===== config.mk =====
export PLATFORM = asap7
export DESIGN_NAME = inverse_park_pipe
export DESIGN_NICKNAME = d
export VERILOG_FILES = /design/src/rtl/inverse_park_pipe.sv
export SDC_FILE = /design/constraint.sdc
export NUM_CORES = 2
export LEC_CHECK = 0
export BUFFER_PORTS_ARGS = -buffer_cell BUFx3_ASAP7_75t_R
export CAP_MARGIN = 5
export CORE_MARGIN = 1.5
export CORE_UTILIZATION = 40
export CORNER = BC
export CTS_CLUSTER_DIAMETER = 25
export DETAILED_ROUTE_END_ITERATION = 10
export SLEW_MARGIN = 20
export SYNTH_ARGS = -nofsm -noshare
export SYNTH_HDL_FRONTEND = slang
export SYNTH_SLANG_ARGS = --single-unit

===== constraint.sdc =====
# times in ps, capacitances in fF
create_clock -name clk -period 820 [get_ports clk]
set_input_delay 0 -clock clk [delete_from_list [all_inputs] [get_ports clk]]
set_output_delay 0 -clock clk [all_outputs]
set_load 5 [all_outputs]

===== src/rtl/inverse_park_pipe.sv =====
//==============================================================================
// Module   : inverse_park_pipe
// Function : Three-stage streaming inverse Park transform (D,Q -> alpha,beta)
//            with round-half-up products, valid/ready flow control and a
//            per-sample channel tag. Define INV_PARK_SAT_EN to clip results
//            and report sat; otherwise results wrap and sat is tied low.
// Revision : 1.0  initial release
//==============================================================================
`default_nettype none

module inverse_park_pipe #(
    parameter int D_WIDTH   = 19,
    parameter int Q_BITS    = 15,
    parameter int TAG_WIDTH = 2
) (
    input  logic                        clk,
    input  logic                        rstb,
    input  logic                        in_valid,
    output logic                        in_ready,
    input  logic [TAG_WIDTH-1:0]        in_tag,
    input  logic signed [D_WIDTH-1:0]   D,
    input  logic signed [D_WIDTH-1:0]   Q,
    input  logic signed [D_WIDTH-1:0]   sin,
    input  logic signed [D_WIDTH-1:0]   cos,
    output logic                        out_valid,
    input  logic                        out_ready,
    output logic [TAG_WIDTH-1:0]        out_tag,
    output logic signed [D_WIDTH-1:0]   alpha,
    output logic signed [D_WIDTH-1:0]   beta,
    output logic                        sat
);

    localparam int c_PROD_W  = 2 * D_WIDTH;
    localparam int c_SUM_W   = 2 * D_WIDTH + 1;
    localparam int c_SHIFT_W = c_SUM_W - Q_BITS;

`ifdef INV_PARK_SAT_EN
    // Keep every bit above the binary point so the clip can see overflow.
    localparam int c_S2_W = c_SHIFT_W;
`else
    // Wrapping only needs the low D_WIDTH bits of the shifted sum.
    localparam int c_S2_W = D_WIDTH;
`endif

    localparam logic signed [c_SUM_W-1:0] c_RND = c_SUM_W'(1) <<< (Q_BITS - 1);

    logic w_en;

    // S1: full-precision products
    logic                         r_s1_valid;
    logic [TAG_WIDTH-1:0]         r_s1_tag;
    logic signed [c_PROD_W-1:0]   r_p_dc;
    logic signed [c_PROD_W-1:0]   r_p_qs;
    logic signed [c_PROD_W-1:0]   r_p_ds;
    logic signed [c_PROD_W-1:0]   r_p_qc;

    // S2: rounded and shifted sums
    logic                         r_s2_valid;
    logic [TAG_WIDTH-1:0]         r_s2_tag;
    logic signed [c_S2_W-1:0]     r_s2_a;
    logic signed [c_S2_W-1:0]     r_s2_b;

    logic signed [c_SUM_W-1:0]    w_ext_dc;
    logic signed [c_SUM_W-1:0]    w_ext_qs;
    logic signed [c_SUM_W-1:0]    w_ext_ds;
    logic signed [c_SUM_W-1:0]    w_ext_qc;

    logic signed [D_WIDTH-1:0]    w_alpha_nxt;
    logic signed [D_WIDTH-1:0]    w_beta_nxt;

    // The whole pipe advances together; nothing moves while the output is stalled.
    assign w_en     = !out_valid || out_ready;
    assign in_ready = w_en;

    always_ff @(posedge clk or negedge rstb) begin
        if (!rstb) begin
            r_s1_valid <= 1'b0;
            r_s1_tag   <= '0;
            r_p_dc     <= '0;
            r_p_qs     <= '0;
            r_p_ds     <= '0;
            r_p_qc     <= '0;
        end else if (w_en) begin
            r_s1_valid <= in_valid;
            r_s1_tag   <= in_tag;
            r_p_dc     <= c_PROD_W'(D) * c_PROD_W'(cos);
            r_p_qs     <= c_PROD_W'(Q) * c_PROD_W'(sin);
            r_p_ds     <= c_PROD_W'(D) * c_PROD_W'(sin);
            r_p_qc     <= c_PROD_W'(Q) * c_PROD_W'(cos);
        end
    end

    assign w_ext_dc = c_SUM_W'(r_p_dc);
    assign w_ext_qs = c_SUM_W'(r_p_qs);
    assign w_ext_ds = c_SUM_W'(r_p_ds);
    assign w_ext_qc = c_SUM_W'(r_p_qc);

    always_ff @(posedge clk or negedge rstb) begin
        if (!rstb) begin
            r_s2_valid <= 1'b0;
            r_s2_tag   <= '0;
            r_s2_a     <= '0;
            r_s2_b     <= '0;
        end else if (w_en) begin
            r_s2_valid <= r_s1_valid;
            r_s2_tag   <= r_s1_tag;
            r_s2_a     <= c_S2_W'((w_ext_dc - w_ext_qs + c_RND) >>> Q_BITS);
            r_s2_b     <= c_S2_W'((w_ext_ds + w_ext_qc + c_RND) >>> Q_BITS);
        end
    end

`ifdef INV_PARK_SAT_EN
    localparam logic signed [D_WIDTH-1:0] c_OUT_MAX = {1'b0, {(D_WIDTH-1){1'b1}}};
    localparam logic signed [D_WIDTH-1:0] c_OUT_MIN = {1'b1, {(D_WIDTH-1){1'b0}}};
    localparam logic signed [c_S2_W-1:0]  c_S2_MAX  = c_S2_W'(c_OUT_MAX);
    localparam logic signed [c_S2_W-1:0]  c_S2_MIN  = c_S2_W'(c_OUT_MIN);

    logic w_clip_a;
    logic w_clip_b;

    always_comb begin
        w_alpha_nxt = D_WIDTH'(r_s2_a);
        w_clip_a    = 1'b0;
        if (r_s2_a > c_S2_MAX) begin
            w_alpha_nxt = c_OUT_MAX;
            w_clip_a    = 1'b1;
        end else if (r_s2_a < c_S2_MIN) begin
            w_alpha_nxt = c_OUT_MIN;
            w_clip_a    = 1'b1;
        end
    end

    always_comb begin
        w_beta_nxt = D_WIDTH'(r_s2_b);
        w_clip_b   = 1'b0;
        if (r_s2_b > c_S2_MAX) begin
            w_beta_nxt = c_OUT_MAX;
            w_clip_b   = 1'b1;
        end else if (r_s2_b < c_S2_MIN) begin
            w_beta_nxt = c_OUT_MIN;
            w_clip_b   = 1'b1;
        end
    end

    always_ff @(posedge clk or negedge rstb) begin
        if (!rstb) begin
            sat <= 1'b0;
        end else if (w_en) begin
            sat <= w_clip_a || w_clip_b;
        end
    end
`else
    assign w_alpha_nxt = r_s2_a;
    assign w_beta_nxt  = r_s2_b;
    assign sat         = 1'b0;
`endif

    // S3: output registers
    always_ff @(posedge clk or negedge rstb) begin
        if (!rstb) begin
            out_valid <= 1'b0;
            out_tag   <= '0;
            alpha     <= '0;
            beta      <= '0;
        end else if (w_en) begin
            out_valid <= r_s2_valid;
            out_tag   <= r_s2_tag;
            alpha     <= w_alpha_nxt;
            beta      <= w_beta_nxt;
        end
    end

endmodule

`default_nettype wire


===== asap7_excerpts/config.mk =====
# Excerpt of asap7/config.mk
# The design's config.mk overrides what is set with ?=.
export DONT_USE_CELLS          = *x1p*_ASAP7* *xp*_ASAP7*
export DONT_USE_CELLS          += SDF* ICG*
export IO_PLACER_H             ?= M4
export IO_PLACER_V             ?= M5
export PLACE_DENSITY ?= 0.60
export MIN_ROUTING_LAYER       ?= M2
export MIN_CLK_ROUTING_LAYER   ?= M4
export MAX_ROUTING_LAYER       ?= M7

===== asap7_excerpts/tech.lef =====
# Excerpt of asap7/lef/asap7_tech_1x_201209.lef
LAYER M1
  TYPE ROUTING ;
  DIRECTION VERTICAL ;
  PITCH 0.036 ;
  WIDTH 0.018 ;
END M1
LAYER M2
  TYPE ROUTING ;
  DIRECTION HORIZONTAL ;
  WIDTH 0.018 ;
  PITCH 0.045 0.036 ;
END M2
LAYER M3
  TYPE ROUTING ;
  DIRECTION VERTICAL ;
  PITCH 0.036 ;
  WIDTH 0.018 ;
END M3
LAYER M4
  TYPE ROUTING ;
  DIRECTION HORIZONTAL ;
  PITCH 0.048 ;
  WIDTH 0.024 ;
END M4
LAYER M5
  TYPE ROUTING ;
  DIRECTION VERTICAL ;
  PITCH 0.048 ;
  WIDTH 0.024 ;
END M5
LAYER M6
  TYPE ROUTING ;
  DIRECTION HORIZONTAL ;
  PITCH 0.064 ;
  WIDTH 0.032 ;
END M6
LAYER M7
  TYPE ROUTING ;
  DIRECTION VERTICAL ;
  PITCH 0.064 ;
  WIDTH 0.032 ;
  TYPE ROUTING ;
  DIRECTION VERTICAL ;
END M7
# Excerpt of asap7/lef/asap7sc7p5t_28_R_1x_220121a.lef
SITE asap7sc7p5t
  CLASS CORE ;
  SIZE 0.054 BY 0.270 ;
END asap7sc7p5t

===== asap7_excerpts/setRC.tcl =====
# Excerpt of asap7/setRC.tcl
# Resistance in kohm and capacitance in fF, per um of wire. Final timing uses extracted values instead.
set_layer_rc -layer M2 -resistance 4.62311E-02 -capacitance 1.84542E-01
set_layer_rc -layer M3 -resistance 3.63251E-02 -capacitance 1.53955E-01
set_layer_rc -layer M4 -resistance 2.03083E-02 -capacitance 1.89434E-01
set_layer_rc -layer M5 -resistance 1.93005E-02 -capacitance 1.71593E-01
set_layer_rc -layer M6 -resistance 1.18619E-02 -capacitance 1.76146E-01
set_layer_rc -layer M7 -resistance 1.25311E-02 -capacitance 1.47030E-01
set_wire_rc -signal -resistance 3.23151E-02 -capacitance 1.73323E-01
set_wire_rc -clock -resistance 5.13971E-02 -capacitance 1.44549E-01

===== asap7_excerpts/cells.lib =====
/* Excerpt of the cell library that the flow read, with its values unchanged. Cells: for some kinds
   of gate, the type with the most instances after synthesis. It also covers part of the worst setup
   path after layout. Delay tables are given for some arcs of that path, cut to the rows and columns
   near its slews and loads. Units and nominal conditions, the same in each file, are given once.
   Other cells, attributes and tables are omitted. */
/* asap7/lib/NLDM/asap7sc7p5t_AO_RVT_FF_nldm_211120.lib.gz */
library (asap7sc7p5t_AO_RVT_FF_nldm_211120) {
  delay_model : table_lookup;
  capacitive_load_unit (1,ff);
  leakage_power_unit : "1pW";
  time_unit : "1ps";
  voltage_unit : "1V";
  nom_temperature : 0;
  nom_voltage : 0.77;
  operating_conditions (PVT_0P77V_0C) {
    process : 1;
    temperature : 0;
    voltage : 0.77;
  }
  lu_table_template (delay_template_7x7_x1) {
    variable_1 : input_net_transition;
    variable_2 : total_output_net_capacitance;
  }
  cell (AO21x1_ASAP7_75t_R) {
    area : 0.08748;
    pin (Y) {
      direction : output;
      function : "(A1 * A2) + (B)";
      timing () {
        related_pin : "A1";
        timing_sense : positive_unate;
        timing_type : combinational;
        cell_fall (delay_template_7x7_x1) {
          index_1 ("10, 20, 40");
          index_2 ("0.72, 1.44, 2.88, 5.76");
          values ( \
            "15.7496, 17.9323, 21.7202, 28.649", \
            "18.6259, 20.8265, 24.6215, 31.5558", \
            "22.8343, 25.0844, 28.9883, 36.0342" \
          );
        }
      }
    }
    pin (A1) {
      direction : input;
      capacitance : 0.620008;
    }
    pin (A2) {
      direction : input;
      capacitance : 0.634173;
    }
    pin (B) {
      direction : input;
      capacitance : 0.634463;
    }
  }
}
/* asap7/lib/NLDM/asap7sc7p5t_INVBUF_RVT_FF_nldm_220122.lib.gz */
library (asap7sc7p5t_INVBUF_RVT_FF_nldm_211120) {
  cell (BUFx2_ASAP7_75t_R) {
    area : 0.0729;
    leakage_power () {
      value : 86.9786;
    }
    pin (Y) {
      direction : output;
      function : "A";
    }
    pin (A) {
      direction : input;
      capacitance : 0.577042;
    }
  }
  cell (INVx1_ASAP7_75t_R) {
    area : 0.04374;
    leakage_power () {
      value : 32.6162;
    }
    pin (Y) {
      direction : output;
      function : "!A";
    }
    pin (A) {
      direction : input;
      capacitance : 0.683716;
    }
  }
}
/* asap7/lib/NLDM/asap7sc7p5t_OA_RVT_FF_nldm_211120.lib.gz */
library (asap7sc7p5t_OA_RVT_FF_nldm_211120) {
  lu_table_template (delay_template_7x7_x1) {
    variable_1 : input_net_transition;
    variable_2 : total_output_net_capacitance;
  }
  cell (OA21x2_ASAP7_75t_R) {
    area : 0.10206;
    pin (Y) {
      direction : output;
      function : "(A1 * B) + (A2 * B)";
      timing () {
        related_pin : "A2";
        timing_sense : positive_unate;
        timing_type : combinational;
        cell_rise (delay_template_7x7_x1) {
          index_1 ("5, 10");
          index_2 ("1.44, 2.88, 5.76");
          values ( \
            "15.2143, 17.7537, 22.1247", \
            "16.5926, 19.1316, 23.4977" \
          );
        }
      }
    }
    pin (A1) {
      direction : input;
      capacitance : 0.618357;
    }
    pin (A2) {
      direction : input;
      capacitance : 0.64849;
    }
    pin (B) {
      direction : input;
      capacitance : 0.636321;
    }
  }
}
/* asap7/lib/NLDM/asap7sc7p5t_SIMPLE_RVT_FF_nldm_211120.lib.gz */
library (asap7sc7p5t_SIMPLE_RVT_FF_nldm_250407) {
  lu_table_template (delay_template_7x7) {
    variable_1 : input_net_transition;
    variable_2 : total_output_net_capacitance;
  }
  cell (AND2x2_ASAP7_75t_R) {
    area : 0.08748;
    cell_leakage_power : 91.3895;
    leakage_power () {
      value : 91.3895;
    }
    pin (Y) {
      direction : output;
      function : "(A * B)";
    }
    pin (A) {
      direction : input;
      capacitance : 0.565527;
    }
    pin (B) {
      direction : input;
      capacitance : 0.577011;
    }
  }
  cell (AND3x1_ASAP7_75t_R) {
    area : 0.08748;
    pin (Y) {
      direction : output;
      function : "(A * B * C)";
      timing () {
        related_pin : "B";
        timing_sense : positive_unate;
        timing_type : combinational;
        cell_rise (delay_template_7x7) {
          index_1 ("40, 80");
          index_2 ("2.88, 5.76, 11.52");
          values ( \
            "29.5257, 37.6974, 53.023", \
            "33.5729, 41.7565, 57.2065" \
          );
        }
      }
    }
    pin (A) {
      direction : input;
      capacitance : 0.653322;
    }
    pin (B) {
      direction : input;
      capacitance : 0.612447;
    }
    pin (C) {
      direction : input;
      capacitance : 0.645417;
    }
  }
  cell (FAx1_ASAP7_75t_R) {
    area : 0.20412;
    cell_leakage_power : 145.43;
    leakage_power () {
      value : 145.43;
    }
    pin (CON) {
      direction : output;
      function : "(!A * !B) + (!A * !CI) + (!B * !CI)";
    }
    pin (SN) {
      direction : output;
      function : "(A * B * !CI) + (A * !B * CI) + (!A * B * CI) + (!A * !B * !CI)";
      timing () {
        related_pin : "B";
        timing_sense : non_unate;
        timing_type : combinational;
        cell_fall (delay_template_7x7) {
          index_1 ("10, 20");
          index_2 ("0.72, 1.44, 2.88, 5.76, 11.52");
          values ( \
            "27.3898, 36.5802, 54.5155, 89.7752, 159.843", \
            "30.2927, 39.5261, 57.5141, 92.8292, 163.034" \
          );
        }
      }
    }
    pin (A) {
      direction : input;
      capacitance : 2.04328;
    }
    pin (B) {
      direction : input;
      capacitance : 2.24198;
    }
    pin (CI) {
      direction : input;
      capacitance : 1.65129;
    }
  }
  cell (NOR2x1_ASAP7_75t_R) {
    area : 0.08748;
    pin (Y) {
      direction : output;
      function : "(!A * !B)";
      timing () {
        related_pin : "A";
        timing_sense : negative_unate;
        timing_type : combinational;
        cell_fall (delay_template_7x7) {
          index_1 ("20, 40, 80");
          index_2 ("1.44, 2.88");
          values ( \
            "13.0528, 16.8839", \
            "16.8677, 21.8466", \
            "21.9238, 28.4973" \
          );
        }
      }
    }
    pin (A) {
      direction : input;
      capacitance : 1.08944;
    }
    pin (B) {
      direction : input;
      capacitance : 1.10419;
    }
  }
  cell (XNOR2x2_ASAP7_75t_R) {
    area : 0.16038;
    cell_leakage_power : 154.365;
    leakage_power () {
      value : 154.365;
    }
    pin (Y) {
      direction : output;
      function : "(A * B) + (!A * !B)";
    }
    pin (A) {
      direction : input;
      capacitance : 1.08224;
    }
    pin (B) {
      direction : input;
      capacitance : 1.01434;
    }
  }
}

After elaboration in Yosys (flattened, before gate mapping)

Index checks and enable logic that the tools add are counted.

Logic and storage cells: 24
Input bits: 82
Register bits after elaboration: 221
Output and inout port bits: 43

Add/subtract/negate cells: 4
Multipliers: 4
Reductions and logical operators: 2

Operator list:

| kind                   | number |
|---|---|
| $mul 19x19->34         | 4 |
| $add 34x16->34 const B | 2 |
| $add 34x34->34         | 1 |
| $sub 34x34->34         | 1 |
| $logic_not 1->1        | 1 |
| $logic_or 1x1->1       | 1 |

Depth between registers and ports, before layout

Word-level depth: 2
Depth in mapped cells: 30
Gate-level depth less buffers: 27

Worst setup path before layout

No wires, ideal clock.

Path kind: input to register
From: input cos[2]
To: register r_p_dc[25]
Buffers on the path: 3
Arrival: 679.4 ps
Library setup time: 14.7 ps
Data required time: 805.3 ps
Slack: 125.8 ps
Stages on the path: 27
Path through: BUFx2 -> BUFx2 -> BUFx2 -> AND2x2 -> FAx1 -> INVx1 -> FAx1 -> INVx1 -> FAx1 -> XOR2x2 -> XNOR2x2 -> FAx1 -> OR3x1 -> AND2x2 -> FAx1 -> OR2x2 -> AO31x2 -> AO21x1 -> INVx1 -> AO32x1 -> OR5x1 -> AO221x1 -> AO21x2 -> AO21x1 -> AO21x1 -> XOR2x2 -> AO21x1

Cells in the longest elaborated chain, start to end: 1

Ends and longest elaborated chain:

| item                   | RTL line | text |
|---|---|---|
| start: declaration     | 24       | `input logic signed [D_WIDTH-1:0] cos,` |
| $mul 19x19->34         | 86       | `r_p_dc <= c_PROD_W'(D) * c_PROD_W'(cos);` |
| end signal: assignment | 86       |  |
| end: declaration       | 52       | `logic signed [c_PROD_W-1:0] r_p_dc;` |

No other way between the ends.
A chain may end at the register's enable or synchronous reset.

Final worst setup path

From: input sin[9]
To: register r_p_qs[32]

Cells in the longest elaborated chain, start to end: 1

Ends and longest elaborated chain:

| item                   | RTL line | text |
|---|---|---|
| start: declaration     | 23       | `input logic signed [D_WIDTH-1:0] sin,` |
| $mul 19x19->34         | 87       | `r_p_qs <= c_PROD_W'(Q) * c_PROD_W'(sin);` |
| end signal: assignment | 87       |  |
| end: declaration       | 53       | `logic signed [c_PROD_W-1:0] r_p_qs;` |

No other way between the ends.

Use of the excerpt's cells after synthesis

Cells by type:

| library cell                  | number | area (um2) |
|---|---|---|
| INVx1                         | 2200   | 96.228 |
| AND2x2                        | 1509   | 132.007 |
| FAx1                          | 1229   | 250.863 |
| XNOR2x2                       | 615    | 98.634 |
| BUFx2                         | 393    | 28.650 |
| AO21x1                        | 313    | 27.381 |
| NOR2x1                        | 291    | 25.457 |
| OA21x2                        | 144    | 14.697 |
| AND3x1                        | 88     | 7.698 |
| types not in the excerpt (38) | 1516   | 239.127 |
| total                         | 8298   | 920.742 |

Slew, load and delay along the final worst setup path

Loads are pin plus wire capacitance. Wire resistance can move a delay away from a plain table lookup.

Path kind: input to register
Input arrival: 0.0 ps

Arc by arc:

| library cell | pins      | transitions  | input wire delay (ps) | input slew (ps) | fanout | load capacitance (fF) | cell delay (ps) |
|---|---|---|---|---|---|---|---|
| BUFx3        | A -> Y    | rise -> rise | 0.4                   | 1.2             | 29     | 31.49                 | 30.0 |
| AND2x2       | B -> Y    | rise -> rise | 13.1                  | 82.6            | 1      | 2.30                  | 28.5 |
| FAx1         | B -> SN   | rise -> fall | 0.1                   | 12.7            | 1      | 0.88                  | 30.2 |
| INVx1        | A -> Y    | fall -> rise | 0.1                   | 21.9            | 1      | 2.45                  | 15.1 |
| FAx1         | B -> SN   | rise -> fall | 0.3                   | 20.0            | 13     | 10.84                 | 141.4 |
| INVx1        | A -> Y    | fall -> rise | 3.7                   | 218.5           | 7      | 5.26                  | 59.8 |
| AND3x1       | B -> Y    | rise -> rise | 0.2                   | 77.4            | 3      | 4.83                  | 38.6 |
| FAx1         | B -> SN   | rise -> rise | 0.6                   | 34.8            | 2      | 2.12                  | 49.6 |
| NOR2x1       | A -> Y    | rise -> fall | 0.1                   | 48.9            | 1      | 1.89                  | 19.6 |
| FAx1         | CI -> CON | fall -> rise | 0.1                   | 22.2            | 4      | 4.19                  | 36.8 |
| FAx1         | CON -> SN | rise -> fall | 0.0                   | 63.2            | 3      | 3.10                  | 29.0 |
| OR2x2        | B -> Y    | fall -> fall | 0.4                   | 64.8            | 2      | 2.39                  | 30.9 |
| XOR2x2       | A -> Y    | fall -> fall | 0.2                   | 12.2            | 2      | 1.93                  | 21.8 |
| AND2x2       | B -> Y    | fall -> fall | 0.2                   | 9.9             | 4      | 4.76                  | 20.0 |
| AO21x1       | A1 -> Y   | fall -> fall | 0.4                   | 16.2            | 1      | 1.28                  | 19.2 |
| AO31x2       | B -> Y    | fall -> fall | 0.1                   | 10.0            | 2      | 2.93                  | 18.1 |
| AO21x1       | A1 -> Y   | fall -> fall | 0.7                   | 11.4            | 3      | 2.73                  | 21.6 |
| AO221x1      | B1 -> Y   | fall -> fall | 0.2                   | 17.2            | 3      | 2.92                  | 28.9 |
| AO21x1       | A1 -> Y   | fall -> fall | 0.2                   | 19.8            | 3      | 3.84                  | 26.6 |
| AO221x1      | B1 -> Y   | fall -> fall | 0.8                   | 23.3            | 2      | 2.03                  | 27.9 |
| AO21x1       | A2 -> Y   | fall -> fall | 0.2                   | 15.7            | 1      | 1.27                  | 18.0 |
| XOR2x2       | B -> Y    | fall -> rise | 0.1                   | 10.2            | 1      | 0.74                  | 24.2 |
| OA21x2       | A2 -> Y   | rise -> rise | 0.1                   | 7.0             | 1      | 0.82                  | 14.6 |

Arrival: 772.8 ps
Data required time: 866.0 ps
Slack: 93.2 ps

==> results.md <==
* Outcome: finished, violations left
* Failing checks: hold timing
* Asr flop ratio synth at 100%
* Synth cell types at 47
* Max_cap viols at 0
* Commonest non-fill, non-tap cell in the layout: INVx1
* Yosys top cell area share at 27.2%
* Period utilization at 88.6%
* DIE HEIGHT at 51.0 um
* Detail Route Antenna Nets at 0
* Clk buf depth at 3
* DR WL/cell at 2.51 um
* Hold_buf cts at 39
* Core ar. at 2290 um2
* CTS tree: done
* DR vias at 62500
* Max-slew violations at 0
* Die W at 51.0 um
* Final Skew at 6.93 ps
* Synth area leader: FAx1
* Post-Layout Cell Count at 8816
* Tmin final at 727 ps
* Setup Fix Bufs, Post-CTS at 0
* F_max at 1380 MHz
* # setup viols final at 0
* Vias per cell at 7.09
* Grt ovf at 0
* Die area at 2600 um2
* Crit path from: sin[9]
* Most frequent cells in the layout: 2199 x INVx1, 1509 x AND2x2, 1229 x FAx1
* IO Pins at 125
* Post-synthesis instance total at 8298
* CP endpoint kind: flip-flop
* Vias in the first global route at 60300
* Clock buffer count from CTS at 15
* CP required at 866 ps
* RR Endpoint: r_s2_a[16]
* First-pass GRT wire length at 33800 um
* Final-stage net count at 9677
* Main synth FF type: DFFASRHQNx1
* Fin. Hold Viols at 5
* Crit path to: r_p_qs[32]
* Total wire length at 22100 um
* Drt pass-1 iters at 7
* Reg2reg path depth at 12
* Root Driver: BUFx16f
* Share of layout cells above drive strength 1 at 37.3%
* Post-DP HPWL at 18100 um
* Critical R2R Launch: r_p_dc[23]
* Clock transition at path regs at 18 ps
* Crit path kind: in2reg
* Gr usage total at 10.2%
* Post-Syn Area per Cell at 0.111 um2
* DR iter-0 viols at 1659
* # diodes at 0
* Worst Tran Pin Value at 223 ps
* Final GP Congestion at 0.605
* Worst hold path type: in2async
* Setup slack, reg-to-reg at 420 ps
* Fin Setup TNS at 0 ps
* FILL cells at 11800
* Largest net degree at the start of global routing at 84
* H-tree depth at 1
* Clock Latency Late Sink at 65 ps
* Unrepaired setup endpoints after global routing: no
* Max FO, Critical Path at 29
* Drc violations at 0
* Synth-to-layout area growth at 2.37%
* Starting Density at 40.2%
* CP startpoint kind: input pin
* Crit path DAT at 773 ps
* Row count at 177
* Post-synthesis sequential area ratio at 9.10%
* #FFs+latches synth at 221
* Mapped cell area at 921 um2
* Yosys warns at 1
* Slew headroom at 30.3%
* Largest cells by area after synthesis: FAx1 27%, AND2x2 14%, XNOR2x2 11%, INVx1 10%, DFFASRHQNx1 9.1%
* Placed insts at 8752
* Total clock sinks at 221
* Port Buffer Count at 123
* Hold slack at -5.78 ps
[final cells by class]
| cell class | instances | area (um2) | share of cell area (%) |
|---|---|---|---|
| clock buffers | 16 | 6.28 | 0.667 |
| clock inverters | 8 | 1.94 | 0.206 |
| inverters | 2202 | 96.4 | 10.2 |
| multi-input cells | 5473 | 711 | 75.5 |
| flip-flops and latches | 221 | 83.8 | 8.89 |
| well taps | 443 | 12.9 | 1.37 |
| tie cells | 222 | 9.71 | 1.03 |
| repair buffers | 231 | 20.4 | 2.16 |
[metal layers]
layer  routed length [um]  up-vias  track usage (%)
M1                      -    21100                -
M2                   8220    37300             25.3
M3                  10700     3887             20.8
M4                   2710      185             2.46
M5                    426        4             1.28
M6                      2        0                0
M7                      0        -                0
[state kept, by name, indices dropped and copies added (netlist names)]
register,count
r_p_dc,34
r_p_ds,34
r_p_qc,34
r_p_qs,34
alpha,19
beta,19
r_s2_a,19
r_s2_b,19
out_tag,2
r_s1_tag,2
r_s2_tag,2
out_valid,1
r_s1_valid,1
r_s2_valid,1
[cell usage after synthesis, types with 7 or more instances]
library cell	number
XNOR2x1	11
AOI211x1	7
AND5x1	7
OA22x2	14
AND3x1	88
XOR2x2	265
AO21x1	313
BUFx2	393
DFFASRHQNx1	221
AOI21x1	81
OAI22x1	12
XNOR2x2	615
OR3x1	62
NAND2x1	345
FAx1	1229
AND2x2	1509
OA211x2	32
AO31x2	8
OA21x2	144
AO32x1	26
OAI21x1	35
AND4x1	29
OR5x1	7
NAND3x1	8
NOR3x1	11
OR4x1	14
NOR2x1	291
MAJx2	153
OR2x2	105
INVx1	2200
AO221x1	15
[through the flow]
stage / worst slack (ps) / hold WS [ps] / utilization (%) / area [um2]
after CTS: 109 / 3.37 / 41.1 / 942
after floorplan: 126 / -16.9 / - / 930
final: 93.2 / -5.78 / 41.1 / 943
after global placement: 50.1 / 14.3 / 40.6 / 931
after detailed placement: 41.4 / 14.7 / 40.6 / 931
after global routing: 69.3 / 2.37 / 41.1 / 943
[critical path: stages]
cell	delay (ps)
BUFx3	30
AND2x2	28
FAx1	30
INVx1	15
FAx1	141
INVx1	60
AND3x1	39
FAx1	50
NOR2x1	20
FAx1	66
OR2x2	31
XOR2x2	22
AND2x2	20
AO21x1	19
AO31x2	18
AO21x1	22
AO221x1	29
AO21x1	27
AO221x1	28
AO21x1	18
XOR2x2	24
OA21x2	15
[worst min path at each step]
stage / to / slack [ps] / start
finish: r_p_qs[21] / -6 / rstb
CTS: r_p_qs[19] / 3 / rstb
floorplan: alpha[0] / -17 / rstb
global placement: r_s1_tag[1] / 14 / in_tag[1]
detailed placement: r_s1_tag[1] / 15 / in_tag[1]
global route: r_p_qs[21] / 2 / rstb
[cell families (layout without fill, tap and decap cells)]
logic type,after synthesis,count (layout),synth area share [%]
compound gates,723,723,8.47
xor+xnor,891,891,15.5
fa+ha+maj,1382,1382,29.4
buf+inv,2602,2457,13.7
flops,221,221,9.10
other cells,2,222,0.00950
simple gates,2477,2477,23.8
Power is not shown: default switching activity piles up to over one toggle a cycle in this logic, so the estimate is an artifact.
